File: config.mk
export PLATFORM = ihp-sg13g2
export DESIGN_NAME = ctrl_fsm
export DESIGN_NICKNAME = d
export VERILOG_FILES = /design/src/rtl/ctrl_fsm.sv
export SDC_FILE = /design/constraint.sdc
export NUM_CORES = 1
export LEC_CHECK = 0
export BUFFER_PORTS_ARGS = -buffer_cell sg13g2_buf_2
export CAP_MARGIN = 10
export CORE_MARGIN = 24
export CORE_UTILIZATION = 49
export DETAILED_ROUTE_END_ITERATION = 12
export PLACE_DENSITY_LB_ADDON = 0.1
export SETUP_SLACK_MARGIN = 0.1
export SLEW_MARGIN = 20
export SYNTH_ARGS = -nofsm -noshare
export SYNTH_HDL_FRONTEND = slang
export SYNTH_SLANG_ARGS = --single-unit
File: constraint.sdc
create_clock -name clk -period 1.09 [get_ports clk]
set_input_delay 0.218 -clock clk [delete_from_list [all_inputs] [get_ports clk]]
set_output_delay 0.218 -clock clk [all_outputs]
set_load 0.01 [all_outputs]
File: src/rtl/ctrl_fsm.sv
// ctrl_fsm: multi-cycle processor control FSM (FETCH/DECODE/EXEC/MEM/WB).
// Optional build macro ILLEGAL_TRAP_EN: unlisted opcodes enter TRAP and raise
// a sticky illegal flag until reset. Without it they retire as a 2-cycle NOP.
module ctrl_fsm (
  input  logic       clk,
  input  logic       rst,
  input  logic [5:0] opcode,
  input  logic       mem_ready,
  output logic [3:0] ALUOp,
  output logic       mem_read,
  output logic       mem_write,
  output logic       ir_write,
  output logic       pc_write,
  output logic       branch,
  output logic       branch_ne,
  output logic       jump,
  output logic       reg_write,
  output logic       reg_dst,
  output logic       alu_src,
  output logic       mem_to_reg,
  output logic [2:0] state,
  output logic       illegal
);

  typedef enum logic [2:0] {
    FETCH  = 3'd0,
    DECODE = 3'd1,
    EXEC   = 3'd2,
    MEM    = 3'd3,
    WB     = 3'd4,
    TRAP   = 3'd5,
    RSV6   = 3'd6,
    RSV7   = 3'd7
  } state_t;

  localparam logic [5:0] OP_RTYPE = 6'b000000;
  localparam logic [5:0] OP_J     = 6'b000010;
  localparam logic [5:0] OP_BEQ   = 6'b000100;
  localparam logic [5:0] OP_BNE   = 6'b000101;
  localparam logic [5:0] OP_ADDI  = 6'b001000;
  localparam logic [5:0] OP_SLTI  = 6'b001010;
  localparam logic [5:0] OP_SLTIU = 6'b001011;
  localparam logic [5:0] OP_ANDI  = 6'b001100;
  localparam logic [5:0] OP_ORI   = 6'b001101;
  localparam logic [5:0] OP_XORI  = 6'b001110;
  localparam logic [5:0] OP_LW    = 6'b100011;
  localparam logic [5:0] OP_SW    = 6'b101011;

  function automatic logic is_alu_imm(input logic [5:0] op);
    return op inside {OP_ADDI, OP_SLTI, OP_SLTIU, OP_ANDI, OP_ORI, OP_XORI};
  endfunction

  function automatic logic is_legal(input logic [5:0] op);
    return is_alu_imm(op) || (op inside {OP_RTYPE, OP_J, OP_BEQ, OP_BNE, OP_LW, OP_SW});
  endfunction

  // Branches and ALU-immediates carry their ALU class in the low opcode nibble.
  function automatic logic [3:0] alu_class(input logic [5:0] op);
    if (op == OP_RTYPE) return 4'b1111;
    if (is_alu_imm(op) || op == OP_BEQ || op == OP_BNE) return op[3:0];
    return 4'b0000;
  endfunction

  state_t     st_q, st_nxt;
  logic [5:0] op_q, op_nxt;
  logic [3:0] n_alu;
  logic       n_mem_read, n_mem_write, n_branch, n_branch_ne, n_jump;
  logic       n_reg_write, n_reg_dst, n_alu_src, n_mem_to_reg;

  // Next state and next latched opcode.
  always_comb begin
    st_nxt = st_q;
    op_nxt = op_q;
    case (st_q)
      FETCH:  if (mem_read && mem_ready) st_nxt = DECODE;
      DECODE: begin
        op_nxt = opcode;
        if (is_legal(opcode)) st_nxt = EXEC;
`ifdef ILLEGAL_TRAP_EN
        else st_nxt = TRAP;
`else
        else st_nxt = FETCH;
`endif
      end
      EXEC: begin
        if (op_q == OP_RTYPE || is_alu_imm(op_q)) st_nxt = WB;
        else if (op_q == OP_LW || op_q == OP_SW) st_nxt = MEM;
        else st_nxt = FETCH;
      end
      MEM:  if (mem_ready) st_nxt = (op_q == OP_LW) ? WB : FETCH;
      WB:   st_nxt = FETCH;
`ifdef ILLEGAL_TRAP_EN
      TRAP: st_nxt = TRAP;
`else
      TRAP: st_nxt = FETCH;
`endif
      default: st_nxt = FETCH;
    endcase
  end

  // Registered outputs are decoded from the state being entered.
  always_comb begin
    n_alu        = '0;
    n_mem_read   = 1'b0;
    n_mem_write  = 1'b0;
    n_branch     = 1'b0;
    n_branch_ne  = 1'b0;
    n_jump       = 1'b0;
    n_reg_write  = 1'b0;
    n_reg_dst    = 1'b0;
    n_alu_src    = 1'b0;
    n_mem_to_reg = 1'b0;
    case (st_nxt)
      FETCH: n_mem_read = 1'b1;
      EXEC: begin
        n_alu       = alu_class(op_nxt);
        n_alu_src   = is_alu_imm(op_nxt) || op_nxt == OP_LW || op_nxt == OP_SW;
        n_branch    = (op_nxt == OP_BEQ) || (op_nxt == OP_BNE);
        n_branch_ne = (op_nxt == OP_BNE);
        n_jump      = (op_nxt == OP_J);
      end
      MEM: begin
        n_mem_read  = (op_nxt == OP_LW);
        n_mem_write = (op_nxt == OP_SW);
      end
      WB: begin
        n_reg_write  = 1'b1;
        n_reg_dst    = (op_nxt == OP_RTYPE);
        n_mem_to_reg = (op_nxt == OP_LW);
      end
      default: ;
    endcase
  end

`ifdef ILLEGAL_TRAP_EN
  logic illegal_q;
  assign illegal = illegal_q;
`else
  assign illegal = 1'b0;
`endif

  // State, opcode latch and output registers.
  always_ff @(posedge clk) begin
    if (rst) begin
      st_q       <= FETCH;
      op_q       <= '0;
      ALUOp      <= '0;
      mem_read   <= 1'b0;
      mem_write  <= 1'b0;
      branch     <= 1'b0;
      branch_ne  <= 1'b0;
      jump       <= 1'b0;
      reg_write  <= 1'b0;
      reg_dst    <= 1'b0;
      alu_src    <= 1'b0;
      mem_to_reg <= 1'b0;
`ifdef ILLEGAL_TRAP_EN
      illegal_q  <= 1'b0;
`endif
    end else begin
      st_q       <= st_nxt;
      op_q       <= op_nxt;
      ALUOp      <= n_alu;
      mem_read   <= n_mem_read;
      mem_write  <= n_mem_write;
      branch     <= n_branch;
      branch_ne  <= n_branch_ne;
      jump       <= n_jump;
      reg_write  <= n_reg_write;
      reg_dst    <= n_reg_dst;
      alu_src    <= n_alu_src;
      mem_to_reg <= n_mem_to_reg;
`ifdef ILLEGAL_TRAP_EN
      illegal_q  <= (st_nxt == TRAP);
`endif
    end
  end

  // Fetch completion is gated by the registered mem_read, so the first cycle
  // after reset (strobes still low) cannot retire a fetch.
  assign ir_write = (st_q == FETCH) && mem_read && mem_ready && !rst;
  assign pc_write = ir_write;
  assign state    = st_q;

endmodule

File: ihp-sg13g2_excerpts/config.mk
# Excerpt of ihp-sg13g2/config.mk
# A value set with ?= is a default, which the design's own settings replace.
export DONT_USE_CELLS += \
sg13g2_lgcp_1 \
sg13g2_sighold \
sg13g2_slgcp_1 \
sg13g2_dfrbp_2
export IO_PLACER_V ?= Metal2
export IO_PLACER_H ?= Metal3
export CORE_MARGIN ?= 17.5
export PLACE_DENSITY ?= 0.65
export MIN_ROUTING_LAYER    ?= Metal2
export MAX_ROUTING_LAYER    ?= Metal5
File: ihp-sg13g2_excerpts/tech.lef
# Excerpt of ihp-sg13g2/lef/sg13g2_tech.lef
LAYER Metal2
  TYPE ROUTING ;
  DIRECTION VERTICAL ;
  PITCH 0.48 ;
  WIDTH 0.20 ;
END Metal2
LAYER Metal3
  TYPE ROUTING ;
  DIRECTION HORIZONTAL ;
  PITCH 0.42 ;
  WIDTH 0.20 ;
END Metal3
LAYER Metal4
  TYPE ROUTING ;
  DIRECTION VERTICAL ;
  PITCH 0.48 ;
  WIDTH 0.20 ;
END Metal4
LAYER Metal5
  TYPE ROUTING ;
  DIRECTION HORIZONTAL ;
  PITCH 0.42 ;
  WIDTH 0.20 ;
END Metal5
# Excerpt of ihp-sg13g2/lef/sg13g2_stdcell.lef
SITE CoreSite
  CLASS CORE ;
  SIZE 0.48 BY 3.78 ;
END CoreSite
File: ihp-sg13g2_excerpts/setRC.tcl
# Excerpt of ihp-sg13g2/setRC.tcl
# kohm/um and pF/um, for estimates until the routed wires are extracted.
set_layer_rc -layer Metal2 -resistance 2.53519E-03 -capacitance 1.69121E-04
set_layer_rc -layer Metal3 -resistance 1.54329E-03 -capacitance 1.82832E-04
set_layer_rc -layer Metal4 -resistance 6.31424E-04 -capacitance 1.66454E-04
set_layer_rc -layer Metal5 -resistance 6.84051E-04 -capacitance 8.57431E-05
set_wire_rc -signal -resistance 2.07259E-03 -capacitance 1.73072E-04
set_wire_rc -clock -resistance 2.48603E-03 -capacitance 1.44812E-04
File: ihp-sg13g2_excerpts/cells.lib
/* An excerpt, not the whole library; the values are those that the flow read. It holds, for a
   selection of cell families, the type with the most total area after synthesis of run 1. It also
   covers part of the worst setup path after layout of run 1. Delay tables are given for some arcs
   of that path. Everything else is left out. */
/* ihp-sg13g2/lib/sg13g2_stdcell_typ_1p20V_25C.lib */
library (sg13g2_stdcell_typ_1p20V_25C) {
  delay_model : table_lookup;
  capacitive_load_unit (1,pf);
  leakage_power_unit : "1pW";
  time_unit : "1ns";
  voltage_unit : "1V";
  nom_temperature : 25;
  nom_voltage : 1.2;
  operating_conditions (sg13g2_stdcell_typ_1p20V_25C) {
    process : 1;
    temperature : 25;
    voltage : 1.2;
  }
  lu_table_template (TIMING_DELAY_7x7ds1) {
    variable_1 : input_net_transition;
    variable_2 : total_output_net_capacitance;
  }
  cell (sg13g2_a21oi_1) {
    area : 9.072;
    cell_leakage_power : 114.477;
    pin (Y) {
      direction : "output";
      function : "!((A1*A2)+B1)";
    }
    pin (A1) {
      direction : "input";
      capacitance : 0.00301392;
      rise_capacitance : 0.00298592;
      fall_capacitance : 0.00304192;
    }
    pin (A2) {
      direction : "input";
      capacitance : 0.00304949;
      rise_capacitance : 0.00309582;
      fall_capacitance : 0.00300316;
    }
    pin (B1) {
      direction : "input";
      capacitance : 0.00287829;
      rise_capacitance : 0.0029488;
      fall_capacitance : 0.00280779;
    }
  }
  cell (sg13g2_dfrbpq_1) {
    area : 48.9888;
    cell_leakage_power : 510.516;
    pin (Q) {
      direction : "output";
      function : "IQ";
    }
    pin (CLK) {
      direction : "input";
      capacitance : 0.00276968;
      rise_capacitance : 0.00296935;
      fall_capacitance : 0.00253673;
    }
    pin (D) {
      direction : "input";
      capacitance : 0.00141962;
      rise_capacitance : 0.00140953;
      fall_capacitance : 0.00142972;
    }
    pin (RESET_B) {
      direction : "input";
      capacitance : 0.00508666;
      rise_capacitance : 0.00509659;
      fall_capacitance : 0.00507838;
    }
    ff (IQ,IQN) {
      clear : "RESET_B'";
      clocked_on : "CLK";
      next_state : "D";
    }
  }
  cell (sg13g2_dfrbpq_2) {
    area : 50.8032;
    pin (Q) {
      direction : "output";
      function : "IQ";
      timing () {
        related_pin : "CLK";
        timing_sense : non_unate;
        timing_type : rising_edge;
        cell_rise (TIMING_DELAY_7x7ds1) {
          index_1 ("0.0186, 0.0966, 0.174, 0.3294, 0.6408, 1.263, 2.5074");
          index_2 ("0.001, 0.0468, 0.078, 0.1296, 0.216, 0.36, 0.6");
          values ( \
            "0.167479, 0.239245, 0.282804, 0.354412, 0.474129, 0.673521, 1.006", \
            "0.205028, 0.276785, 0.320311, 0.392013, 0.511729, 0.711206, 1.04357", \
            "0.230715, 0.302456, 0.345941, 0.417511, 0.537241, 0.736556, 1.0695", \
            "0.269105, 0.340814, 0.384362, 0.455974, 0.575667, 0.774967, 1.10725", \
            "0.3243, 0.396061, 0.439583, 0.511148, 0.630938, 0.830225, 1.16242", \
            "0.400433, 0.47233, 0.515871, 0.587529, 0.707205, 0.906748, 1.23883", \
            "0.502744, 0.575123, 0.618683, 0.690349, 0.810033, 1.00941, 1.34157" \
          );
        }
      }
    }
    pin (CLK) {
      direction : "input";
      capacitance : 0.00277906;
      rise_capacitance : 0.00297907;
      fall_capacitance : 0.00254571;
    }
    pin (D) {
      direction : "input";
      capacitance : 0.00142328;
      rise_capacitance : 0.00141333;
      fall_capacitance : 0.00143324;
    }
    pin (RESET_B) {
      direction : "input";
      capacitance : 0.00513072;
      rise_capacitance : 0.00514108;
      fall_capacitance : 0.00512209;
    }
    ff (IQ,IQN) {
      clear : "RESET_B'";
      clocked_on : "CLK";
      next_state : "D";
    }
  }
  cell (sg13g2_nand2_1) {
    area : 7.2576;
    cell_leakage_power : 81.2456;
    pin (Y) {
      direction : "output";
      function : "!(A*B)";
    }
    pin (A) {
      direction : "input";
      capacitance : 0.00288593;
      rise_capacitance : 0.00292764;
      fall_capacitance : 0.00284422;
    }
    pin (B) {
      direction : "input";
      capacitance : 0.00297812;
      rise_capacitance : 0.00309603;
      fall_capacitance : 0.0028602;
    }
  }
  cell (sg13g2_nand2_2) {
    area : 10.8864;
    pin (Y) {
      direction : "output";
      function : "!(A*B)";
      timing () {
        related_pin : "A";
        timing_sense : negative_unate;
        timing_type : combinational;
        cell_fall (TIMING_DELAY_7x7ds1) {
          index_1 ("0.0186, 0.0966, 0.174, 0.3294, 0.6408, 1.263, 2.5074");
          index_2 ("0.001, 0.0468, 0.078, 0.1296, 0.216, 0.36, 0.6");
          values ( \
            "0.027759, 0.128487, 0.194985, 0.3049, 0.488909, 0.795165, 1.30555", \
            "0.0486642, 0.169885, 0.237191, 0.347275, 0.531201, 0.837848, 1.34838", \
            "0.0604594, 0.205843, 0.277278, 0.388975, 0.572965, 0.879277, 1.39052", \
            "0.0763355, 0.262417, 0.345925, 0.467489, 0.655471, 0.962134, 1.4726", \
            "0.099341, 0.346731, 0.452737, 0.598365, 0.809961, 1.12933, 1.64114", \
            "0.131764, 0.467953, 0.607116, 0.796369, 1.05556, 1.42464, 1.97195", \
            "0.178595, 0.631576, 0.82412, 1.07624, 1.41814, 1.88283, 2.53313" \
          );
        }
      }
    }
    pin (A) {
      direction : "input";
      capacitance : 0.00559162;
      rise_capacitance : 0.00568422;
      fall_capacitance : 0.00549903;
    }
    pin (B) {
      direction : "input";
      capacitance : 0.00571313;
      rise_capacitance : 0.00595231;
      fall_capacitance : 0.00547395;
    }
  }
  cell (sg13g2_nor2b_2) {
    area : 12.7008;
    pin (Y) {
      direction : "output";
      function : "!(A+!B_N)";
      timing () {
        related_pin : "B_N";
        timing_sense : positive_unate;
        timing_type : combinational;
        cell_rise (TIMING_DELAY_7x7ds1) {
          index_1 ("0.0186, 0.0966, 0.174, 0.3294, 0.6408, 1.263, 2.5074");
          index_2 ("0.001, 0.0468, 0.078, 0.1296, 0.216, 0.36, 0.6");
          values ( \
            "0.0785573, 0.213982, 0.30378, 0.452294, 0.700361, 1.11411, 1.80351", \
            "0.116584, 0.252127, 0.34221, 0.490906, 0.739416, 1.15316, 1.84362", \
            "0.14183, 0.278166, 0.368214, 0.51686, 0.765546, 1.17908, 1.86885", \
            "0.178896, 0.316831, 0.406917, 0.555457, 0.803968, 1.21797, 1.90772", \
            "0.230183, 0.372619, 0.462722, 0.611102, 0.859727, 1.27363, 1.96328", \
            "0.299348, 0.451771, 0.541562, 0.690273, 0.938432, 1.35275, 2.04218", \
            "0.39223, 0.563752, 0.653312, 0.801278, 1.05065, 1.46385, 2.15312" \
          );
        }
      }
    }
    pin (A) {
      direction : "input";
      capacitance : 0.00567165;
      rise_capacitance : 0.00582798;
      fall_capacitance : 0.00551533;
    }
    pin (B_N) {
      direction : "input";
      capacitance : 0.00268047;
      rise_capacitance : 0.00272502;
      fall_capacitance : 0.00263592;
    }
  }
  cell (sg13g2_nor3_1) {
    area : 9.072;
    cell_leakage_power : 95.0841;
    pin (Y) {
      direction : "output";
      function : "!(A+B+C)";
    }
    pin (A) {
      direction : "input";
      capacitance : 0.00301098;
      rise_capacitance : 0.00297013;
      fall_capacitance : 0.00305182;
    }
    pin (B) {
      direction : "input";
      capacitance : 0.00302226;
      rise_capacitance : 0.00301265;
      fall_capacitance : 0.00303188;
    }
    pin (C) {
      direction : "input";
      capacitance : 0.00289876;
      rise_capacitance : 0.00297618;
      fall_capacitance : 0.00282134;
    }
  }
  cell (sg13g2_o21ai_1) {
    area : 9.072;
    cell_leakage_power : 126.64;
    pin (Y) {
      direction : "output";
      function : "!((A1+A2)*B1)";
    }
    pin (A1) {
      direction : "input";
      capacitance : 0.00337155;
      rise_capacitance : 0.00346418;
      fall_capacitance : 0.00327892;
    }
    pin (A2) {
      direction : "input";
      capacitance : 0.0033406;
      rise_capacitance : 0.00352754;
      fall_capacitance : 0.00315366;
    }
    pin (B1) {
      direction : "input";
      capacitance : 0.00320963;
      rise_capacitance : 0.00329962;
      fall_capacitance : 0.00311964;
    }
  }
}
* Word-level counts from Yosys, hierarchy flattened
Cells that the tools add are included.
** Operators by class
- Reductions and logical operators :: 25
- Equality and inequality tests :: 36
- Bitwise operators :: 3
- Mux-type cells :: 19
** Operators with widths (count)
- equality test 6 x 4 -> 1 bit, second input constant :: 18
- equality test 6 bit, second input constant :: 6
- equality test 6 x 3 -> 1 bit, second input constant :: 4
- nonzero test 6 bit :: 4
- zero test 6 bit :: 3
- 2-to-1 mux 4 bit :: 4
- equality test 3 x 2 -> 1 bit, second input constant :: 4
- equality test 6 x 2 -> 1 bit, second input constant :: 2
- 2-to-1 mux 3 bit :: 4
- case mux 3 bit (4 select lines) :: 1
- logical OR 1 bit :: 8
- zero test 3 bit :: 2
- 2-to-1 mux 1 bit :: 6
- 2-to-1 mux 6 bit :: 1
- OR reduction 2 bit :: 3
- logical AND 1 bit :: 4
- 2-to-1 mux 2 bit :: 2
- equality test 3 x 1 -> 1 bit, second input constant :: 1
- equality test 3 bit, second input constant :: 1
- inverter 1 bit :: 3
- case mux 1 bit (2 select lines) :: 1
- zero test 1 bit :: 1
** Storage, ports and cells
- Register bits :: 22
- Input port bits :: 9
- Output and inout bits :: 19

* Logic depth before layout (Yosys ltp)
Gate-level depths: netlist of run 1.
- Depth in word-level cells :: 11
- Depth in mapped cells :: 6
- Mapped depth without buffers :: 5

* Least setup slack after synthesis of run 1
OpenSTA, ideal clock, no wires.
- Path kind :: register to register
- Start :: register st_q[0], in the netlist state[0]
- End :: register branch_ne
- Arrival time :: 953 ps
- Setup slack :: -3 ps
- Stages on the path, launching flop included :: 6
- Library setup time :: 140 ps
- Path buffers :: 0
- Path through :: dfrbpq_1 nor2b_2 nand2_2 nor2_2 nand3_1 nor4_1
** Between the ends
- Cells in the longest elaborated chain, start to end :: 5
- Elaborated cells between the ends (all ways) :: 12
- Classes of those cells :: eq/ne (5); mux (4); bitwise (1); reduce/logical (2)
** Ends and longest elaborated chain
- from (decl) :: line 64 : state_t st_q, st_nxt;
- from (signal assigned) :: line 161 : st_q <= st_nxt;
- equality test 3 x 2 -> 1 bit, or another cell as far along :: line 74 : case (st_q)
- case mux 3 bit (4 select lines) :: line 74
- equality test 3 x 2 -> 1 bit :: line 113 : case (st_nxt)
- inverter 1 bit (no line)
- OR reduction 2 bit (no line)
- to (signal assigned) :: line 167 : branch_ne <= n_branch_ne;
- to (decl) :: line 15 : output logic branch_ne,
Parallel ways exist; a longest one is shown, timed or not.
A chain may end at the register's enable or synchronous reset.

* Worst setup path in the final report of run 1
- Start :: register st_q[0], in the netlist state[0]
- End :: register jump
** Between the ends
- Cells in the longest elaborated chain, start to end :: 5
- Elaborated cells between the ends (all ways) :: 12
- Classes of those cells :: eq/ne (5); mux (4); bitwise (1); reduce/logical (2)
** Ends and longest elaborated chain
- equality test 3 x 2 -> 1 bit, or another cell as far along :: line 74
- case mux 3 bit (4 select lines) :: line 74
- equality test 3 x 2 -> 1 bit :: line 113
- inverter 1 bit (no line)
- OR reduction 2 bit (no line)
- to (signal assigned) :: line 168 : jump <= n_jump;
- to (decl) :: line 16 : output logic jump,
Parallel ways exist; a longest one is shown, timed or not.

* Cells and area after synthesis of run 1, for the excerpt's cell types
** Cells by type
- dfrbpq_1 :: count 21, area 1028.8 um^2
- a21oi_1 :: count 14, area 127.0 um^2
- o21ai_1 :: count 10, area 90.7 um^2
- nor3_1 :: count 8, area 72.6 um^2
- nand2_1 :: count 9, area 65.3 um^2
- nor2b_2 :: count 1, area 12.7 um^2
- nand2_2 :: count 1, area 10.9 um^2
- types not in the excerpt (26) :: count 79, area 781.8 um^2
- all cells :: count 143, area 2189.8 um^2

* Cell delays on the worst setup path of the routed design of run 1
With extracted wires. A load is pins plus wire; the timer also models wire resistance, so a delay can differ from the table's value at that load.
** Start of the path
- Path kind :: register to register
- Clock arrival at the launching flip-flop :: 0.1990 ns
** Arc by arc
- dfrbpq_2 :: timing arc CLK->Q, edges rise->rise, wire delay to the input 0.0000 ns, input slew 0.0633 ns, load 0.0316 pF, cell delay 0.2365 ns
- nor2b_2 :: timing arc B_N->Y, edges rise->rise, wire delay to the input 0.0006 ns, input slew 0.0749 ns, load 0.0315 pF, cell delay 0.1959 ns
- nand2_2 :: timing arc A->Y, edges rise->fall, wire delay to the input 0.0004 ns, input slew 0.1453 ns, load 0.0201 pF, cell delay 0.1129 ns
- nor2_2 :: timing arc A->Y, edges fall->rise, wire delay to the input 0.0002 ns, input slew 0.0890 ns, load 0.0130 pF, cell delay 0.0997 ns
- nand3_1 :: timing arc A->Y, edges rise->fall, wire delay to the input 0.0002 ns, input slew 0.0738 ns, load 0.0226 pF, cell delay 0.2009 ns
- nor4_1 :: timing arc A->Y, edges fall->rise, wire delay to the input 0.0003 ns, input slew 0.2130 ns, load 0.0018 pF, cell delay 0.1738 ns
** End of the path
- Arrival time :: 1.2204 ns
- Data required time :: 1.1502 ns
- Setup slack :: -0.0702 ns

==> results of run 1 <==
==> Yosys cell counts (2+ instances only) <==
cell | number | area, um2
sg13g2_o21ai_1 | 10 | 90.7
sg13g2_nand2b_1 | 5 | 45.4
sg13g2_a21o_1 | 3 | 38.1
sg13g2_or4_2 | 2 | 32.7
sg13g2_and2_1 | 4 | 36.3
sg13g2_dfrbpq_1 | 21 | 1030
sg13g2_mux2_2 | 2 | 39.9
sg13g2_nor2_1 | 9 | 65.3
sg13g2_nand3_1 | 6 | 54.4
sg13g2_mux2_1 | 2 | 36.3
sg13g2_nor3_1 | 8 | 72.6
sg13g2_inv_1 | 7 | 38.1
sg13g2_or2_1 | 5 | 45.4
sg13g2_nand2_1 | 9 | 65.3
sg13g2_a22oi_1 | 6 | 65.1
sg13g2_nand4_1 | 2 | 21.8
sg13g2_buf_1 | 5 | 36.3
sg13g2_nor4_1 | 6 | 65.3
sg13g2_a21oi_1 | 14 | 127
sg13g2_nor2b_1 | 4 | 36.3
==> layout by cell type (no fill, tap or decap), types with 6 or more instances in the layout <==
cell,n
sg13g2_tiehi,21
sg13g2_nor2_2,6
sg13g2_nand2_1,6
sg13g2_a21oi_2,11
sg13g2_o21ai_1,10
sg13g2_dfrbpq_1,16
sg13g2_buf_1,38
sg13g2_buf_2,44
sg13g2_a22oi_1,6
sg13g2_nand3_1,6
sg13g2_inv_1,10
==> per-stage QoR <==
stage | cell area, um2 | setup slack, ns | instances
final | 3260 | -0.0702 | 247
after detailed placement | 2770 | -0.0515 | 213
after global placement | 2770 | -0.0102 | 213
after global routing | 3260 | -0.149 | 247
after CTS | 3070 | 0.0108 | 239
after floorplan | 2360 | 0.0689 | 163
==> where the power goes <==
part	internal, W	switching (W)	total [W]
Combinational	0.0000877	0.000116	0.000204
Clock	0.000100	0.000174	0.000274
Sequential	0.00105	0.00000753	0.00106
==> cell type report <==
| cell class | count | area [um2] |
|---|---|---|
| multi-input combinational | 106 | 1220 |
| sequential | 21 | 1040 |
| fill | 191 | 1020 |
| timing repair buffer | 82 | 738 |
| tie | 22 | 160 |
| inverter | 8 | 49.0 |
| clock buffer | 5 | 45.4 |
| clock inverter | 3 | 16.3 |
==> path summary, 6_finish.rpt <==
path,depth (start not counted),from,end
setup / recovery,5,state[0],jump
hold / removal,2,rst,op_q[2]
hold reg to reg,2,op_q[5],op_q[5]
setup reg to reg,5,state[0],jump
==> layer usage <==
| metal | track usage [%] | wire length (um) | share of wire, % | up-vias |
|---|---|---|---|---|
| Metal2 | 16.7 | 3070 | 51 | 666 |
| Metal5 | 0 | 0 | 0 | - |
| Metal3 | 8.33 | 2270 | 38 | 117 |
| Metal1 | - | - | - | 707 |
| Metal4 | 0.259 | 658 | 11 | 0 |
==> timing repair <==
| item | CTS | global route |
|---|---|---|
| gates resized for setup | 22 | 25 |
| setup endpoints to repair | 16 | 23 |
| pin swaps | 8 | 18 |
| endpoints found under the hold margin | 0 | 0 |
| hold buffers | 0 | 0 |
| setup buffers | 18 | 8 |
==> worst max-delay path: stages (launching register included) <==
cell and delay [ns]:
sg13g2_dfrbpq_2 0.24, sg13g2_nor2b_2 0.20, sg13g2_nand2_2 0.11, sg13g2_nor2_2 0.10
sg13g2_nand3_1 0.20, sg13g2_nor4_1 0.17
==> kinds of logic (layout without fill, tap and decap cells) <==
| logic type | count (synthesis) | after routing |
|---|---|---|
| buffers and inverters | 14 | 98 |
| multiplexers | 4 | 4 |
| flip-flops | 21 | 21 |
| AO/OA/AOI/OAI | 34 | 34 |
| other | 2 | 22 |
| AND/OR/NAND/NOR | 67 | 67 |
| XOR/XNOR | 1 | 1 |
==> results.yml, run 1 <==
timing:
  drv_fanout: 0
  timing_worst_slew_pin_value_ns: 0.234
  setup_viol: 8
  final.setup_skew_ns: 0.0145
  finalHoldWorstSlack_ns: 0.191
  final_min_period_over_clock_period_pct: 106
  timing.final.hold_violations: 0
  final.setup.worst_slack_ns: -0.0702
  period_needed_ns: 1.16
  grt_setup_unrepaired: "true"
  final.setup.tns_ns: -0.370
  slew_viol_final: 0
  fmaxAchievable_ghz: 0.862
  max_slew_margin_pct: 90.7
cts:
  cts.sinks: 21
  number_of_cts_inserted_buffers: 5
  clkLatencyLatePin_ns: 0.21
  htreeDepth: 2
  cts_tree: "built"
  clkTransAtPathRegs_ns: 0.08
  clk_path_buf_depth: 2
  cts_root_buffer: "sg13g2_buf_2"
grt:
  first_global_vias: 1349
  grt_antenna_before_repair: 0
  grt_overflow: 0
  global_route.usage.total_pct: 6.06
  grt_max_degree: 9
  global_route_wire_length_before_repair_um: 8600
critical_path:
  setup.worst_path.start_class: "register"
  maximum_net_fanout_on_the_critical_path: 6
  reg2reg_slack_ns: -0.07
  setup.worst_path.class: "register to register"
  worst-endpoint-arrival_ns: 1.22
  worstPathRequired_ns: 1.15
  timing.critical_path.to_type: "register"
floorplan:
  start_util_pct: 51.1
  die_area_um2: 13200
  die_height_um: 115
  die_width_um: 115
  ios: 28
  core-area_um2: 4290
  tapcell.inserted: 0
  rows: 17
finish:
  final_nets: 255
  fin_util_pct: 76.1
  num_antenna_cells: 0
  largest_register_ffs: 6
  largest_register: "op_q"
  areaGrowthSynthToFinish_pct: 49.0
  drive_gt1_share_pct: 36.4
route:
  routed_wirelength_um: 6000
  count_of_routing_violations_after_the_opening_detailed_route_iteration: 238
  dr_total_vias: 1490
  first_pass_iters: 4
  post_drt_wl_per_cell_um: 24.3
  drt.antenna.violating_nets: 0
  route.detailed.drc: 0
  routed_via_density: 6.03
synthesis:
  synth.ff_latch_count: 21
  synth-compound-area-share_pct: 15.3
  postSynthAreaPerCell_um2: 15.3
  synth-warning-count: 1
  yosys.area_share.xor_xnor_pct: 0.663
  synth.area.mux_share_pct: 3.48
  simple_logic_cell_fraction_of_the_synthesized_area_pct: 28.8
  synthesis.area_um2: 2190
  synthDistinctLibCells: 33
  synthCells: 143
  synth-main-ff-cell: "sg13g2_dfrbpq_1"
  synth_seq_area_share_pct: 47.0
  main_combinational_cell_family_by_area_after_synthesis: "simple AND/OR/NAND/NOR gates"
pwr:
  power_density_nw_per_um2: 470
  power_w: 0.00153
  vdd_ir_drop_max_mv: 4.18
  total_leakage_power_nw: 86.1
status:
  outcome: "complete, but fails checks"
  failing_checks: "negative setup slack"
min_path:
  hold_path.class: "input pin to register"
place:
  gp_congestion: 0.462
  hpwl_um: 4000
  port_buffers: 26
run:
  max_cap_violations: 0
No activity file was read; power rests on OpenSTA's default activity.
==> run 2, diff against run 1 <==
==> constraint.sdc (replaced) <==
create_clock -name clk -period 1.09 [get_ports clk]
set_input_delay 0.109 -clock clk [delete_from_list [all_inputs] [get_ports clk]]
set_output_delay 0.109 -clock clk [all_outputs]
set_load 0.01 [all_outputs]
==> results.yml, run 2 (synthesized netlist as in run 1, its figures left out) <==
status:
  outcome: "complete, but fails checks"
  failing_checks: "negative setup slack"
floorplan:
  die_area_um2: 13200
  tapcell.inserted: 0
  ios: 28
  die_height_um: 115
  start_util_pct: 51.1
  die_width_um: 115
  core-area_um2: 4290
  rows: 17
pwr:
  clkPwrFrac_pct: 17.7
  power_w: 0.00152
  combinational_share_of_power_pct: 12.7
  total_leakage_power_nw: 83.2
  sequential_share_of_power_pct: 69.6
  power_density_nw_per_um2: 460
  vdd_ir_drop_max_mv: 3.79
  p_int_w: 0.00123
  p_sw_share_pct: 19.1
  total_switching_power_w: 0.000290
finish:
  fillerInstances: 184
  fin_util_pct: 77.2
  drive_gt1_share_pct: 36.2
  layout_commonest_cell: "sg13g2_buf_2"
  final_nets: 262
  layout_common_cells: "47 x sg13g2_buf_2, 44 x sg13g2_buf_1, 21 x sg13g2_tiehi"
  areaGrowthSynthToFinish_pct: 51.1
  num_antenna_cells: 0
  largest_register_ffs: 6
  largest_register: "op_q"
route:
  route.detailed.drc: 0
  drt.antenna.violating_nets: 0
  count_of_routing_violations_after_the_opening_detailed_route_iteration: 175
  dr_total_vias: 1514
  routed_via_density: 5.96
  routed_wirelength_um: 6130
  post_drt_wl_per_cell_um: 24.1
  first_pass_iters: 4
grt:
  global_route.usage.total_pct: 6.13
  global_route_wire_length_before_repair_um: 8600
  first_global_vias: 1341
  grt_overflow: 0
  grt_antenna_before_repair: 0
  grt_max_degree: 8
cts:
  htreeDepth: 2
  clk_path_buf_depth: 2
  cts_hold_repair.buffers: 0
  cts_root_buffer: "sg13g2_buf_2"
  cts_tree: "built"
  number_of_cts_inserted_buffers: 5
  clkLatencyLatePin_ns: 0.20
  clkTransAtPathRegs_ns: 0.06
  cts.sinks: 21
critical_path:
  maximum_net_fanout_on_the_critical_path: 3
  worstPathRequired_ns: 1.14
  ff2ff_path_depth: 5
  worstReg2RegStart: "reg_write"
  critical_path.slowest_cell: "sg13g2_or4_2"
  setup.worst_path.class: "register to register"
  setup.worst_path.start_class: "register"
  slowest_delay_ns: 0.22
  reg2reg_slack_ns: -0.04
  worst-endpoint-arrival_ns: 1.17
  r2r_end: "reg_dst"
  crit_path_cell_trace: "nand2b_1, or4_2, a221oi_1, nor2_2, nor4_2"
  timing.critical_path.to_type: "register"
timing:
  fmaxAchievable_ghz: 0.888
  timing.final.hold_violations: 0
  slew_viol_final: 0
  drv_fanout: 0
  max_slew_margin_pct: 90.2
  grt_setup_unrepaired: "true"
  final.setup_skew_ns: 0.0128
  setup_viol: 11
  period_needed_ns: 1.13
  timing_worst_slew_pin_value_ns: 0.245
  final.setup.worst_slack_ns: -0.0358
  final_min_period_over_clock_period_pct: 103
min_path:
  hold_path_depth: 2
  hold-path-endpoint: "op_q[3]"
  worst_min_delay_path_startpoint: "rst"
  hold_path.class: "input pin to register"
place:
  port_buffers: 26
  gp_congestion: 0.465
  hpwl_um: 3990
  post-place-ws_ns: -0.0313
run:
  max_cap_violations: 0
## run 2: cell count changes in the layout (fill, tap and decap cells not counted), moves of 2 or more
cell | previous run | this run
sg13g2_a21oi_2 | 11 | 8
sg13g2_buf_1 | 38 | 44
sg13g2_buf_2 | 44 | 47
sg13g2_nor4_1 | 2 | 0
sg13g2_a21oi_1 | 3 | 6
sg13g2_nor4_2 | 4 | 6
## run 2: worst max-delay path by stage
stage | from | to | slack [ns] | cells after the start
6_report | reg_write | reg_dst | -0.04 | 5
2_1_floorplan | state[0] | jump | 0.07 | 5
5_1_grt | state[1] | branch | -0.11 | 7
4_1_cts | reg_write | reg_dst | 0.005 | 5
3_3_place_gp | state[1] | alu_src | -0.02 | 6
3_5_place_dp | reg_write | reg_dst | -0.03 | 5
## run 2: power by group through the flow
stage / Clock [W] / Sequential, W / Combinational, W
detailed placement: 0 / 0.00108 / 0.000146
finish: 0.000269 / 0.00106 / 0.000194
global route: 0.000312 / 0.00106 / 0.000210
CTS: 0.000281 / 0.00106 / 0.000163
floorplan: 0 / 0.00108 / 0.0000912
global placement: 0 / 0.00108 / 0.000145
## run 2: through the flow
step | hold slack, ns | setup TNS [ns] | instance area, um2 | cells
finish | 0.0794 | -0.192 | 3310 | 254
global route | 0.0508 | -1.31 | 3310 | 254
CTS | 0.0533 | 0 | 3090 | 242
detailed placement | 0.274 | -0.0532 | 2740 | 209
global placement | 0.273 | -0.0231 | 2740 | 209
floorplan | 0.206 | 0 | 2360 | 163
## run 2: repair_timing
item                                    CTS  global route
setup buffers                            25            12
pin swaps                                19            12
resized for setup                        20            28
hold endpoints to repair                  0             0
endpoints found under the setup margin   17            21
## run 2: layout make-up
| cell class | count | area, um2 | area share [%] |
|---|---|---|---|
| Clock buffer | 5 | 45.4 | 1.37 |
| Sequential cell | 21 | 1040 | 31.4 |
| Multi-Input combinational cell | 106 | 1230 | 37.2 |
| Clock inverter | 3 | 16.3 | 0.493 |
| Inverter | 8 | 45.4 | 1.37 |
| Tie cell | 22 | 160 | 4.82 |
| Timing Repair Buffer | 89 | 771 | 23.3 |
## run 2: worst max-delay path: cells and delay by family (launching register included)
kind,cells,cell delay (ns)
DFF,1,0.21
AOI/OAI and AO/OA,1,0.15
and+or+nand+nor,4,0.62
## run 2: per-layer routing
layer   up-vias  global-route usage [%]  wire length, um
Metal1      723                       -                -
Metal2      669                    16.9             3160
Metal3      120                    8.42             2270
Metal4        2                   0.371              703
Metal5        -                       0                1
